## src/rtl/mac_pkg.sv

```systemverilog
// rtl/mac_pkg.sv - shared state encoding and width check for the MAC sequencer
package mac_pkg;

  typedef enum logic [1:0] {
    ST_IDLE = 2'd0,
    ST_RUN  = 2'd1,
    ST_DONE = 2'd2
  } state_t;

  // Accumulator must hold at least one full product
  function automatic bit widths_ok(input int a_w, input int b_w, input int acc_w);
    return acc_w >= (a_w + b_w);
  endfunction

endpackage

```

## src/rtl/mac_datapath.sv

```systemverilog
// rtl/mac_datapath.sv - multiply, extended add, saturate/wrap and sticky overflow
module mac_datapath
  import mac_pkg::*;
#(
  parameter int A_WIDTH   = 2,
  parameter int B_WIDTH   = 2,
  parameter int ACC_WIDTH = 8,
  parameter int SATURATE  = 1
) (
  input  logic                 clk,
  input  logic                 reset_n,
  input  logic                 clear,
  input  logic                 enable,
  input  logic [A_WIDTH-1:0]   a,
  input  logic [B_WIDTH-1:0]   b,
  output logic [ACC_WIDTH-1:0] acc,
  output logic                 overflow
);

  localparam int P_WIDTH = A_WIDTH + B_WIDTH;

  logic [P_WIDTH-1:0]   product;
  logic [ACC_WIDTH:0]   sum;

  // Product is exact at A+B bits; the extra sum bit is the carry-out
  always_comb begin
    product = P_WIDTH'(a) * P_WIDTH'(b);
    sum     = (ACC_WIDTH + 1)'(acc) + (ACC_WIDTH + 1)'(product);
  end

  // Clear wins over enable; a carry makes overflow sticky until the next clear
  always_ff @(posedge clk or negedge reset_n) begin
    if (!reset_n) begin
      acc      <= '0;
      overflow <= 1'b0;
    end else if (clear) begin
      acc      <= '0;
      overflow <= 1'b0;
    end else if (enable) begin
      if (sum[ACC_WIDTH]) begin
        overflow <= 1'b1;
        acc      <= (SATURATE != 0) ? '1 : sum[ACC_WIDTH-1:0];
      end else begin
        acc      <= sum[ACC_WIDTH-1:0];
      end
    end
  end

endmodule

```

## src/rtl/mac_seq_ctrl.sv

```systemverilog
// rtl/mac_seq_ctrl.sv - IDLE/RUN/DONE sequencer around a multiply-accumulate datapath
module mac_seq_ctrl
  import mac_pkg::*;
#(
  parameter int A_WIDTH   = 2,
  parameter int B_WIDTH   = 2,
  parameter int ACC_WIDTH = 8,
  parameter int LEN_WIDTH = 4,
  parameter int SATURATE  = 1
) (
  input  logic                 clk,
  input  logic                 reset_n,
  input  logic                 start,
  input  logic [LEN_WIDTH-1:0] len,
  input  logic                 abort,
  input  logic [A_WIDTH-1:0]   a,
  input  logic [B_WIDTH-1:0]   b,
  input  logic                 in_valid,
  output logic                 in_ready,
  output logic [ACC_WIDTH-1:0] acc_out,
  output logic                 busy,
  output logic                 done,
  output logic                 overflow
);

  if (!widths_ok(A_WIDTH, B_WIDTH, ACC_WIDTH)) begin : g_width_check
    $error("mac_seq_ctrl: ACC_WIDTH must be >= A_WIDTH + B_WIDTH");
  end

  state_t               state;
  logic [LEN_WIDTH-1:0] count;
  logic                 acc_clear;
  logic                 acc_enable;

  // Abort outranks a same-cycle accept, so the aborted sample never reaches the adder
  always_comb begin
    acc_clear  = (state == ST_IDLE) && start;
    acc_enable = (state == ST_RUN) && in_valid && !abort;
  end

  // Sequencer: state, remaining-sample counter and registered status outputs
  always_ff @(posedge clk or negedge reset_n) begin
    if (!reset_n) begin
      state    <= ST_IDLE;
      count    <= '0;
      in_ready <= 1'b0;
      busy     <= 1'b0;
      done     <= 1'b0;
    end else begin
      case (state)
        ST_IDLE: begin
          done <= 1'b0;
          if (start) begin
            count <= len;
            busy  <= 1'b1;
            if (len == '0) begin
              state    <= ST_DONE;
              done     <= 1'b1;
              in_ready <= 1'b0;
            end else begin
              state    <= ST_RUN;
              in_ready <= 1'b1;
            end
          end
        end
        ST_RUN: begin
          if (abort) begin
            state    <= ST_IDLE;
            in_ready <= 1'b0;
            busy     <= 1'b0;
          end else if (in_valid) begin
            count <= count - LEN_WIDTH'(1);
            if (count == LEN_WIDTH'(1)) begin
              state    <= ST_DONE;
              in_ready <= 1'b0;
              done     <= 1'b1;
            end
          end
        end
        ST_DONE: begin
          state    <= ST_IDLE;
          done     <= 1'b0;
          busy     <= 1'b0;
          in_ready <= 1'b0;
        end
        default: begin
          state    <= ST_IDLE;
          done     <= 1'b0;
          busy     <= 1'b0;
          in_ready <= 1'b0;
        end
      endcase
    end
  end

  mac_datapath #(
    .A_WIDTH   (A_WIDTH),
    .B_WIDTH   (B_WIDTH),
    .ACC_WIDTH (ACC_WIDTH),
    .SATURATE  (SATURATE)
  ) u_datapath (
    .clk      (clk),
    .reset_n  (reset_n),
    .clear    (acc_clear),
    .enable   (acc_enable),
    .a        (a),
    .b        (b),
    .acc      (acc_out),
    .overflow (overflow)
  );

endmodule

```

## config.mk

```make
export PLATFORM = asap7
export DESIGN_NAME = mac_seq_ctrl
export DESIGN_NICKNAME = d
export VERILOG_FILES = /design/src/rtl/mac_pkg.sv /design/src/rtl/mac_datapath.sv /design/src/rtl/mac_seq_ctrl.sv
export SDC_FILE = /design/constraint.sdc
export NUM_CORES = 1
export LEC_CHECK = 0
export BUFFER_PORTS_ARGS = -buffer_cell BUFx2_ASAP7_75t_R
export CAP_MARGIN = 0
export CORE_ASPECT_RATIO = 0.8
export CORE_UTILIZATION = 45
export CORNER = TC
export DETAILED_ROUTE_END_ITERATION = 6
export PLACE_DENSITY = 0.77
export SKIP_CTS_REPAIR_TIMING = 1
export SLEW_MARGIN = 10
export SYNTH_ARGS = -nofsm -noshare
export SYNTH_HDL_FRONTEND = slang
export SYNTH_SLANG_ARGS = --single-unit
```

## constraint.sdc

```tcl
# times in ps, capacitances in fF
create_clock -name clk -period 710 [get_ports clk]
set_input_delay 106.5 -clock clk [delete_from_list [all_inputs] [get_ports clk]]
set_output_delay 106.5 -clock clk [all_outputs]
set_load 0.5 [all_outputs]
```

== After elaboration in Yosys (flattened, before gate mapping) ==
Index checks and enable logic that the tools add are counted.
Operators by class
  add/subtract/negate cells: 2
  $mul: 1
  equal/unequal tests: 9
  multiplexer cells: 31
  reduce and logical (&&, ||, !) cells: 14
Operator list (count)
  $mux 8: 3
  $mux 1: 15
  $mux 4: 3
  $mux 2: 5
  $add 8x4->9: 1
  $ne 2x2->1 const B: 4
  $pmux 4 s2: 1
  $pmux 1 s2: 3
  $reduce_and 3->1: 2
  $reduce_bool 2->1: 3
  $eq 4x1->1 const B: 1
  $logic_not 4->1: 1
  $mul 2x2->4: 1
  $pmux 2 s2: 1
  $reduce_and 2->1: 2
  $reduce_and 4->1: 1
  $sub 4x1->4 const B: 1
  $logic_and 1x1->1: 3
  $ne 3x2->1 const B: 1
  $ne 3x3->1 const B: 1
  $eq 2x1->1 const B: 1
  $logic_not 2->1: 1
  $ne 2x1->1 const B: 1
  $logic_not 1->1: 1
Word-level totals
  bits in registers: 18
  input bits: 13
  output and inout port bits: 12
  word-level logic and storage cells: 64

== Depth between registers and ports, before layout ==
Gate-level depths: netlist of run 1.
  depth in word-level cells: 5
  mapped depth: 9
  gate-level depth less buffers: 8

== By module ==
From an unflattened synthesis of run 1, not the netlist that was laid out.
Unflattened totals
  cells, all modules: 135
  area total of the unflattened synthesis: 18.604 µm²
Modules (own cells, without submodules)
  mac_datapath: times used 1, cells each 81, area each 11.227 µm², seq. area each 3.412 µm²
  mac_seq_ctrl: times used 1, cells each 54, area each 7.377 µm², seq. area each 3.033 µm²

== Worst setup path after synthesis of run 1 ==
Ideal clock, no wire load.
  path kind: input port to flip-flop
  start: in a[1]
  end: reg u_datapath.acc[5]
  setup time: 28.3 ps
  arrival: 325.8 ps
  data required time: 681.7 ps
  setup slack: 355.9 ps
  stages: 9
  path buffers: 3
  cell sequence: BUFx6f -> XNOR2x1 -> XNOR2x1 -> OR4x1 -> OA211x2 -> BUFx6f -> OR3x1 -> BUFx6f -> NAND3x2
On the way
  longest elaborated chain between the ends: 5
RTL lines
  start, declared: RTL line mac_seq_ctrl.sv:16  | input logic [A_WIDTH-1:0] a,
  $mul 2x2->4: RTL line mac_datapath.sv:27  | product = P_WIDTH'(a) * P_WIDTH'(b);
  $add 8x4->9: RTL line mac_datapath.sv:28  | sum = (ACC_WIDTH + 1)'(acc) + (ACC_WIDTH + 1)'(product);
  $mux 8: RTL line mac_datapath.sv:40  | if (sum[ACC_WIDTH]) begin
  $mux 8: RTL line mac_datapath.sv:39  | end else if (enable) begin
  $mux 8: RTL line mac_datapath.sv:36  | end else if (clear) begin
  end signal, assigned: RTL line mac_datapath.sv:42  | acc <= (SATURATE != 0) ? '1 : sum[ACC_WIDTH-1:0];
  end signal, assigned: RTL line mac_datapath.sv:44  | acc <= sum[ACC_WIDTH-1:0];
  end, declared: RTL line mac_datapath.sv:16  | output logic [ACC_WIDTH-1:0] acc,
No other way between the ends. The select of a mux whose other input is x is not followed.
A chain may end at the register's enable or synchronous reset.

== Worst setup path in the final report of run 1 ==
  start: in a[1]
  end: reg u_datapath.acc[2]
Same word-level chain as after synthesis.

==> flow_summary_export.csv, run 1 <==
group,metric,value,unit
setup_path,critical_path.startpoint_type,"input port",
setup_path,reg2regPathDepth,5,
status,status,"finished, final reports clean",
global_routing,overflow,0,
placed_design,place_congestion,0.498,
timing,timing.final.ws_setup,367,ps
power_and_ir_drop,power_density,4380,nW/um2
yosys,synth.yosys.warnings,1,
setup_path,timing.critical_path.arrival,368,ps
floorplan,design.core.area,38.5,um2
clocking,cts-buffers-inserted,3,
worst_hold_path,timing.hold.worst.class,"reg -> reg",
detailed_routing,routed_wl,351,um
yosys,synth_top_area_share,34.7,%
detailed_routing,detail_route.wl_per_cell,1.63,um
job,cap_violations,0,
clocking,cts-htree-levels,1,
timing,fin_crit,343,ps
clocking,clock_sinks,17,
placed_design,port_buffers,24,
setup_path,crit_required,736,ps
placed_design,dp.final_hpwl,282,um
setup_path,r2r_end,"u_datapath.acc[2]",
power_and_ir_drop,p_leak,14.7,nW
detailed_routing,post-route-drc-count,0,
yosys,ys_seq_elements,17,
floorplan,top_level_ports,25,
clocking,cts_tree,"built",
yosys,number_of_standard_cells_after_synthesis,137,
yosys,ys_seq_area_share,34.7,%
placed_design,post-place-ws,316,ps
setup_path,worst-setup-path-type,"in -> reg",
floorplan,rows,20,
floorplan,die_h,7.74,um
clocking,cts_root_buffer,"BUFx2_ASAP7_75t_R",
yosys,dominant_register_cell_in_the_synthesized_netlist,"DFFASRHQNx1_ASAP7_75t_R",
yosys,synthesis.area,18.6,um2
setup_path,timing.critical_path.to_type,"flip-flop",
clocking,clkTransAtPathRegs,29,ps
yosys,synthesis.area_per_instance,0.135,um2
finish,finalNetCount,190,
yosys,synth-async-reset-ratio,100,%
detailed_routing,drt_first_pass_iters,2,
setup_path,worst_path_maximum_fanout,8,
timing,timing.final.setup_violations,0,
global_routing,first_global_vias,1309,
timing,timing_worst_slew_pin_value,101,ps
timing,fin_skew,3.47,ps
timing,finalHoldViolCount,0,
global_routing,grt_pass1_wl,577,um
clocking,worst_skew_late_latency,45,ps
setup_path,critical_path.startpoint,"a[1]",
timing,rsz0062_at_grt,"no",
detailed_routing,via_per_inst,6.52,
yosys,netlist_top_cells_area,"DFFASRHQNx1_ASAP7_75t_R, INVx1_ASAP7_75t_R, OA21x2_ASAP7_75t_R",
yosys,yosysUniqueCellTypes,35,
floorplan,initial_standard_cell_utilization_of_the_core,48.2,%
finish,layout.cells.most_common,"BUFx2_ASAP7_75t_R",
finish,area_delta_synth_final,17.5,%
placed_design,placed_area,21.5,um2
timing,layout_worst_path_cycle_share,48.3,%
detailed_routing,via_count,1401,
power_and_ir_drop,ir_drop,874,uV
timing,maximum_achievable_frequency,2920,MHz
detailed_routing,drt_first_iter_violations,46,
timing,max_slew_violation_count,0,
floorplan,die_footprint,71.1,um2
finish,antenna_cells_inserted,0,
finish,non_filler_cell_area_final,21.8,um2
timing,relSlewSlack,68.5,%
floorplan,dieWidth,9.18,um
setup_path,r2r-start,"u_datapath.acc[1]",
finish,final_cell_mix,"BUFx2_ASAP7_75t_R, INVx1_ASAP7_75t_R, DFFASRHQNx1_ASAP7_75t_R, TIEHIx1_ASAP7_75t_R, OR3x1_ASAP7_75t_R",
setup_path,setup.reg_to_reg.worst_slack,373,ps
timing,worst_hold_slack,59.0,ps
setup_path,crit_end,"u_datapath.acc[2]",
yosys,netlist.top_cell.by_area,"DFFASRHQNx1_ASAP7_75t_R",
global_routing,track_usage,6.23,%
worst_hold_path,hold_start,"count[3]",
detailed_routing,drt.antenna.violating_nets,0,
timing,fin_tns_setup,0,ps
clocking,clockBufferDepth,2,
global_routing,largest_net_degree_at_the_start_of_global_routing,18,
finish,share_of_cells_above_drive_strength_1,32.0,%
==> power by group <==
group | total (mW) | internal (mW) | switching [mW]
Combinational | 0.0422 | 0.0202 | 0.0220
Sequential | 0.0387 | 0.0302 | 0.00852
Clock | 0.0147 | 0.00575 | 0.00891
==> worst max-delay path: stages <==
cell and delay (ps):
BUFx2_ASAP7_75t_R 25, XNOR2x1_ASAP7_75t_R 27, XNOR2x1_ASAP7_75t_R 25, OR4x1_ASAP7_75t_R 39, OA211x2_ASAP7_75t_R 47, OR3x1_ASAP7_75t_R 69
NAND2x2_ASAP7_75t_R 26
==> per-layer routing <==
metal	global-route usage (%)	vias up	wire (um)
M1	-	522	-
M2	13.7	770	129
M3	12.5	91	171
M4	2.60	18	38
M5	1.56	0	12
M6	0	0	0
M7	0	-	0
==> cells by family after synthesis <==
logic type	share of synthesized area (%)
flip-flops	34.7
AO/OA/AOI/OAI	24.1
XOR/XNOR	3.61
other	0.236
buffers and inverters	9.27
adder cells (fa/ha/maj)	1.81
AND/OR/NAND/NOR	26.2
==> state kept, by name (all words and copies together) (netlist names) <==
| register | cells |
|---|---|
| count | 4 |
| done | 1 |
| busy | 1 |
| u_datapath.acc | 8 |
| state | 2 |
| u_datapath.overflow | 1 |
==> cell type report <==
class | count | area, um2
repair buffers | 24 | 1.75
inverters | 24 | 1.06
flip-flops and latches | 17 | 6.44
tie cells | 17 | 0.744
multi-input cells | 89 | 10.4
well taps | 40 | 1.17
fillers | 224 | 16.7
clock buffers | 4 | 0.292
==> synthesized netlist by cell type, types with 2 or more instances <==
cell and instances:
OA211x2_ASAP7_75t_R 2, NAND3x2_ASAP7_75t_R 2, AOI211x1_ASAP7_75t_R 2, DFFASRHQNx1_ASAP7_75t_R 17
NAND2x2_ASAP7_75t_R 2, AO21x1_ASAP7_75t_R 7, NOR3x1_ASAP7_75t_R 3, OR4x1_ASAP7_75t_R 4
AO32x1_ASAP7_75t_R 2, INVx1_ASAP7_75t_R 23, XNOR2x1_ASAP7_75t_R 2, XNOR2x2_ASAP7_75t_R 2
NAND2x1_ASAP7_75t_R 7, OR2x2_ASAP7_75t_R 4, OR3x1_ASAP7_75t_R 9, BUFx2_ASAP7_75t_R 3
AOI22x1_ASAP7_75t_R 3, BUFx6f_ASAP7_75t_R 3, NOR2x1_ASAP7_75t_R 3, AND3x1_ASAP7_75t_R 7
AND2x2_ASAP7_75t_R 3, OAI21x1_ASAP7_75t_R 6, AOI21x1_ASAP7_75t_R 2, OA21x2_ASAP7_75t_R 8
==> stage by stage <==
step | cells | util (%) | total power, mW
6_report | 215 | 56.7 | 0.0955
3_5_place_dp | 211 | 55.9 | 0.0811
2_1_floorplan | 153 | - | 0.0724
3_3_place_gp | 211 | 55.9 | 0.0805
4_1_cts | 215 | 56.7 | 0.0953
5_1_grt | 215 | 56.7 | 0.0991
==> worst min-delay path by stage <==
stage / to / slack (ps) / cells after the start
6_report: count[3] / 59 / 1
5_1_grt: count[3] / 61 / 1
4_1_cts: count[3] / 59 / 1
3_5_place_dp: count[3] / 60 / 1
3_3_place_gp: count[3] / 59 / 1
2_1_floorplan: count[3] / 58 / 1
Power figures use the tool's default switching activity.
==> run 2: changes to the inputs <==
==> constraint.sdc (replaced) <==
# times in ps, capacitances in fF
create_clock -name clk -period 340 [get_ports clk]
set_input_delay 51 -clock clk [delete_from_list [all_inputs] [get_ports clk]]
set_output_delay 51 -clock clk [all_outputs]
set_load 0.5 [all_outputs]
==> run 2 against run 1 <==
  * Clock power rose by 110%
  * Total power up 110%
  * Critical path type is now reg -> reg
  * Critical path depth shrank 1
  * Global-route usage grew 0.070 points
  * Sequential share of layout area decreased by 0.35 points
==> flow_summary_export.csv, run 2 (same netlist as run 1, synthesis figures left out) <==
group,metric,value,unit
detailed_routing,post-route-drc-count,0,
timing,max_slew_violation_count,0,
timing,relSlewSlack,69.5,%
floorplan,die_footprint,71.1,um2
global_routing,first_global_vias,1362,
timing,rsz0062_at_grt,"no",
placed_design,post-place-ws,21.7,ps
finish,area_delta_synth_final,18.9,%
finish,finalNonFillerCells,218,
power_and_ir_drop,p_leak,15.2,nW
setup_path,worst_path_maximum_fanout,9,
clocking,cts-buffers-inserted,3,
timing,timing_worst_slew_pin_value,97.6,ps
detailed_routing,drt_first_pass_iters,3,
finish,largest_registers,"u_datapath.acc (8), count (4), state (2)",
setup_path,critical_path.startpoint_type,"flip-flop",
setup_path,timing.critical_path.arrival,338,ps
finish,final_core_occ,57.3,%
power_and_ir_drop,power_density,9080,nW/um2
floorplan,die_h,7.74,um
timing,maximum_achievable_frequency,3200,MHz
clocking,worst_skew_late_latency,44,ps
floorplan,rows,20,
finish,non_filler_cell_area_final,22.1,um2
clocking,cts-htree-levels,1,
finish,largest-register,"u_datapath.acc",
global_routing,overflow,0,
timing,timing.final.ws_setup,27.7,ps
global_routing,largest_net_degree_at_the_start_of_global_routing,18,
global_routing,grt_pass1_wl,583,um
status,status,"finished, final reports clean",
floorplan,dieWidth,9.18,um
finish,fillerInstances,201,
clocking,cts_tree,"built",
placed_design,placed_area,21.8,um2
clocking,clockBufferDepth,2,
timing,timing.final.setup_violations,0,
finish,finalNetCount,193,
placed_design,place_congestion,0.509,
timing,fin_tns_setup,0,ps
finish,largest_register_ff_count,8,
detailed_routing,drt.antenna.violating_nets,0,
worst_hold_path,timing.hold.worst.class,"in -> async",
clocking,clock_sinks,17,
global_routing,track_usage,6.30,%
floorplan,design.core.area,38.5,um2
finish,multiInputGateArea,10.4,um2
placed_design,dp.final_hpwl,290,um
clocking,clkTransAtPathRegs,30,ps
power_and_ir_drop,report.power.total,0.200,mW
power_and_ir_drop,ir_drop,1780,uV
setup_path,crit_required,365,ps
timing,layout_worst_path_cycle_share,91.9,%
setup_path,worst-setup-path-type,"reg -> reg",
job,cap_violations,0,
floorplan,initial_standard_cell_utilization_of_the_core,48.2,%
finish,antenna_cells_inserted,0,
finish,layout.cells.most_common,"BUFx2_ASAP7_75t_R",
finish,sequential_cell_area,6.44,um2
detailed_routing,via_count,1437,
detailed_routing,drt_first_iter_violations,24,
clocking,cts_root_buffer,"BUFx2_ASAP7_75t_R",
finish,share_of_cells_above_drive_strength_1,33.1,%
detailed_routing,detail_route.wl_per_cell,1.62,um
setup_path,timing.critical_path.to_type,"flip-flop",
placed_design,placed_cell_count,214,
timing,finalHoldViolCount,0,
timing,fin_crit,312,ps
placed_design,port_buffers,24,
floorplan,top_level_ports,25,
detailed_routing,routed_wl,354,um
timing,worst_hold_slack,7.97,ps
timing,fin_skew,3.56,ps
detailed_routing,via_per_inst,6.59,
finish,final_cell_mix,"BUFx2_ASAP7_75t_R, INVx1_ASAP7_75t_R, DFFASRHQNx1_ASAP7_75t_R, TIEHIx1_ASAP7_75t_R, OR3x1_ASAP7_75t_R",
run 2: cell types whose count changed in the layout (fill, tap and decap cells not counted):
cell	change
BUFx3_ASAP7_75t_R	+3
run 2: per-layer routing:
metal / GRT usage [%] / wire length, um
M7: 0 / 0
M6: 0 / 0
M5: 1.56 / 12
M4: 2.15 / 36
M3: 13.0 / 174
M2: 13.9 / 130
run 2: layout make-up:
class | instances | share of cell area, %
Clock buffer | 4 | 1.32
Sequential cell | 17 | 29.2
Inverter | 24 | 4.82
Tap cell | 40 | 5.28
Timing Repair Buffer | 27 | 9.11
Multi-Input combinational cell | 89 | 46.9
Tie cell | 17 | 3.37
run 2: path summary, 6_finish.rpt:
check	depth (start not counted)	endpoint	start	slack [ps]
min in group clk	3	count[1]	len[1]	28
setup reg to reg	6	u_datapath.acc[1]	state[0]	28
max in group asynchronous	1	u_datapath.acc[0]	reset_n	307
hold / removal	1	u_datapath.acc[7]	reset_n	8
hold reg to reg	1	count[3]	count[3]	59
setup / recovery	6	u_datapath.acc[1]	state[0]	28
run 2: worst max-delay path, stage by stage, from the launching register on:
cell and delay [ps]:
DFFASRHQNx1_ASAP7_75t_R 73, INVx2_ASAP7_75t_R 21, NAND2x2_ASAP7_75t_R 21, OR3x1_ASAP7_75t_R 37
OR3x1_ASAP7_75t_R 46, OR3x1_ASAP7_75t_R 70, NAND3x2_ASAP7_75t_R 24
run 2: report_power, final:
part	switching, mW	total [mW]	internal [mW]
registers	0.0171	0.0800	0.0630
clock network	0.0182	0.0302	0.0120
logic	0.0467	0.0901	0.0434
total	0.0820	0.200	0.118
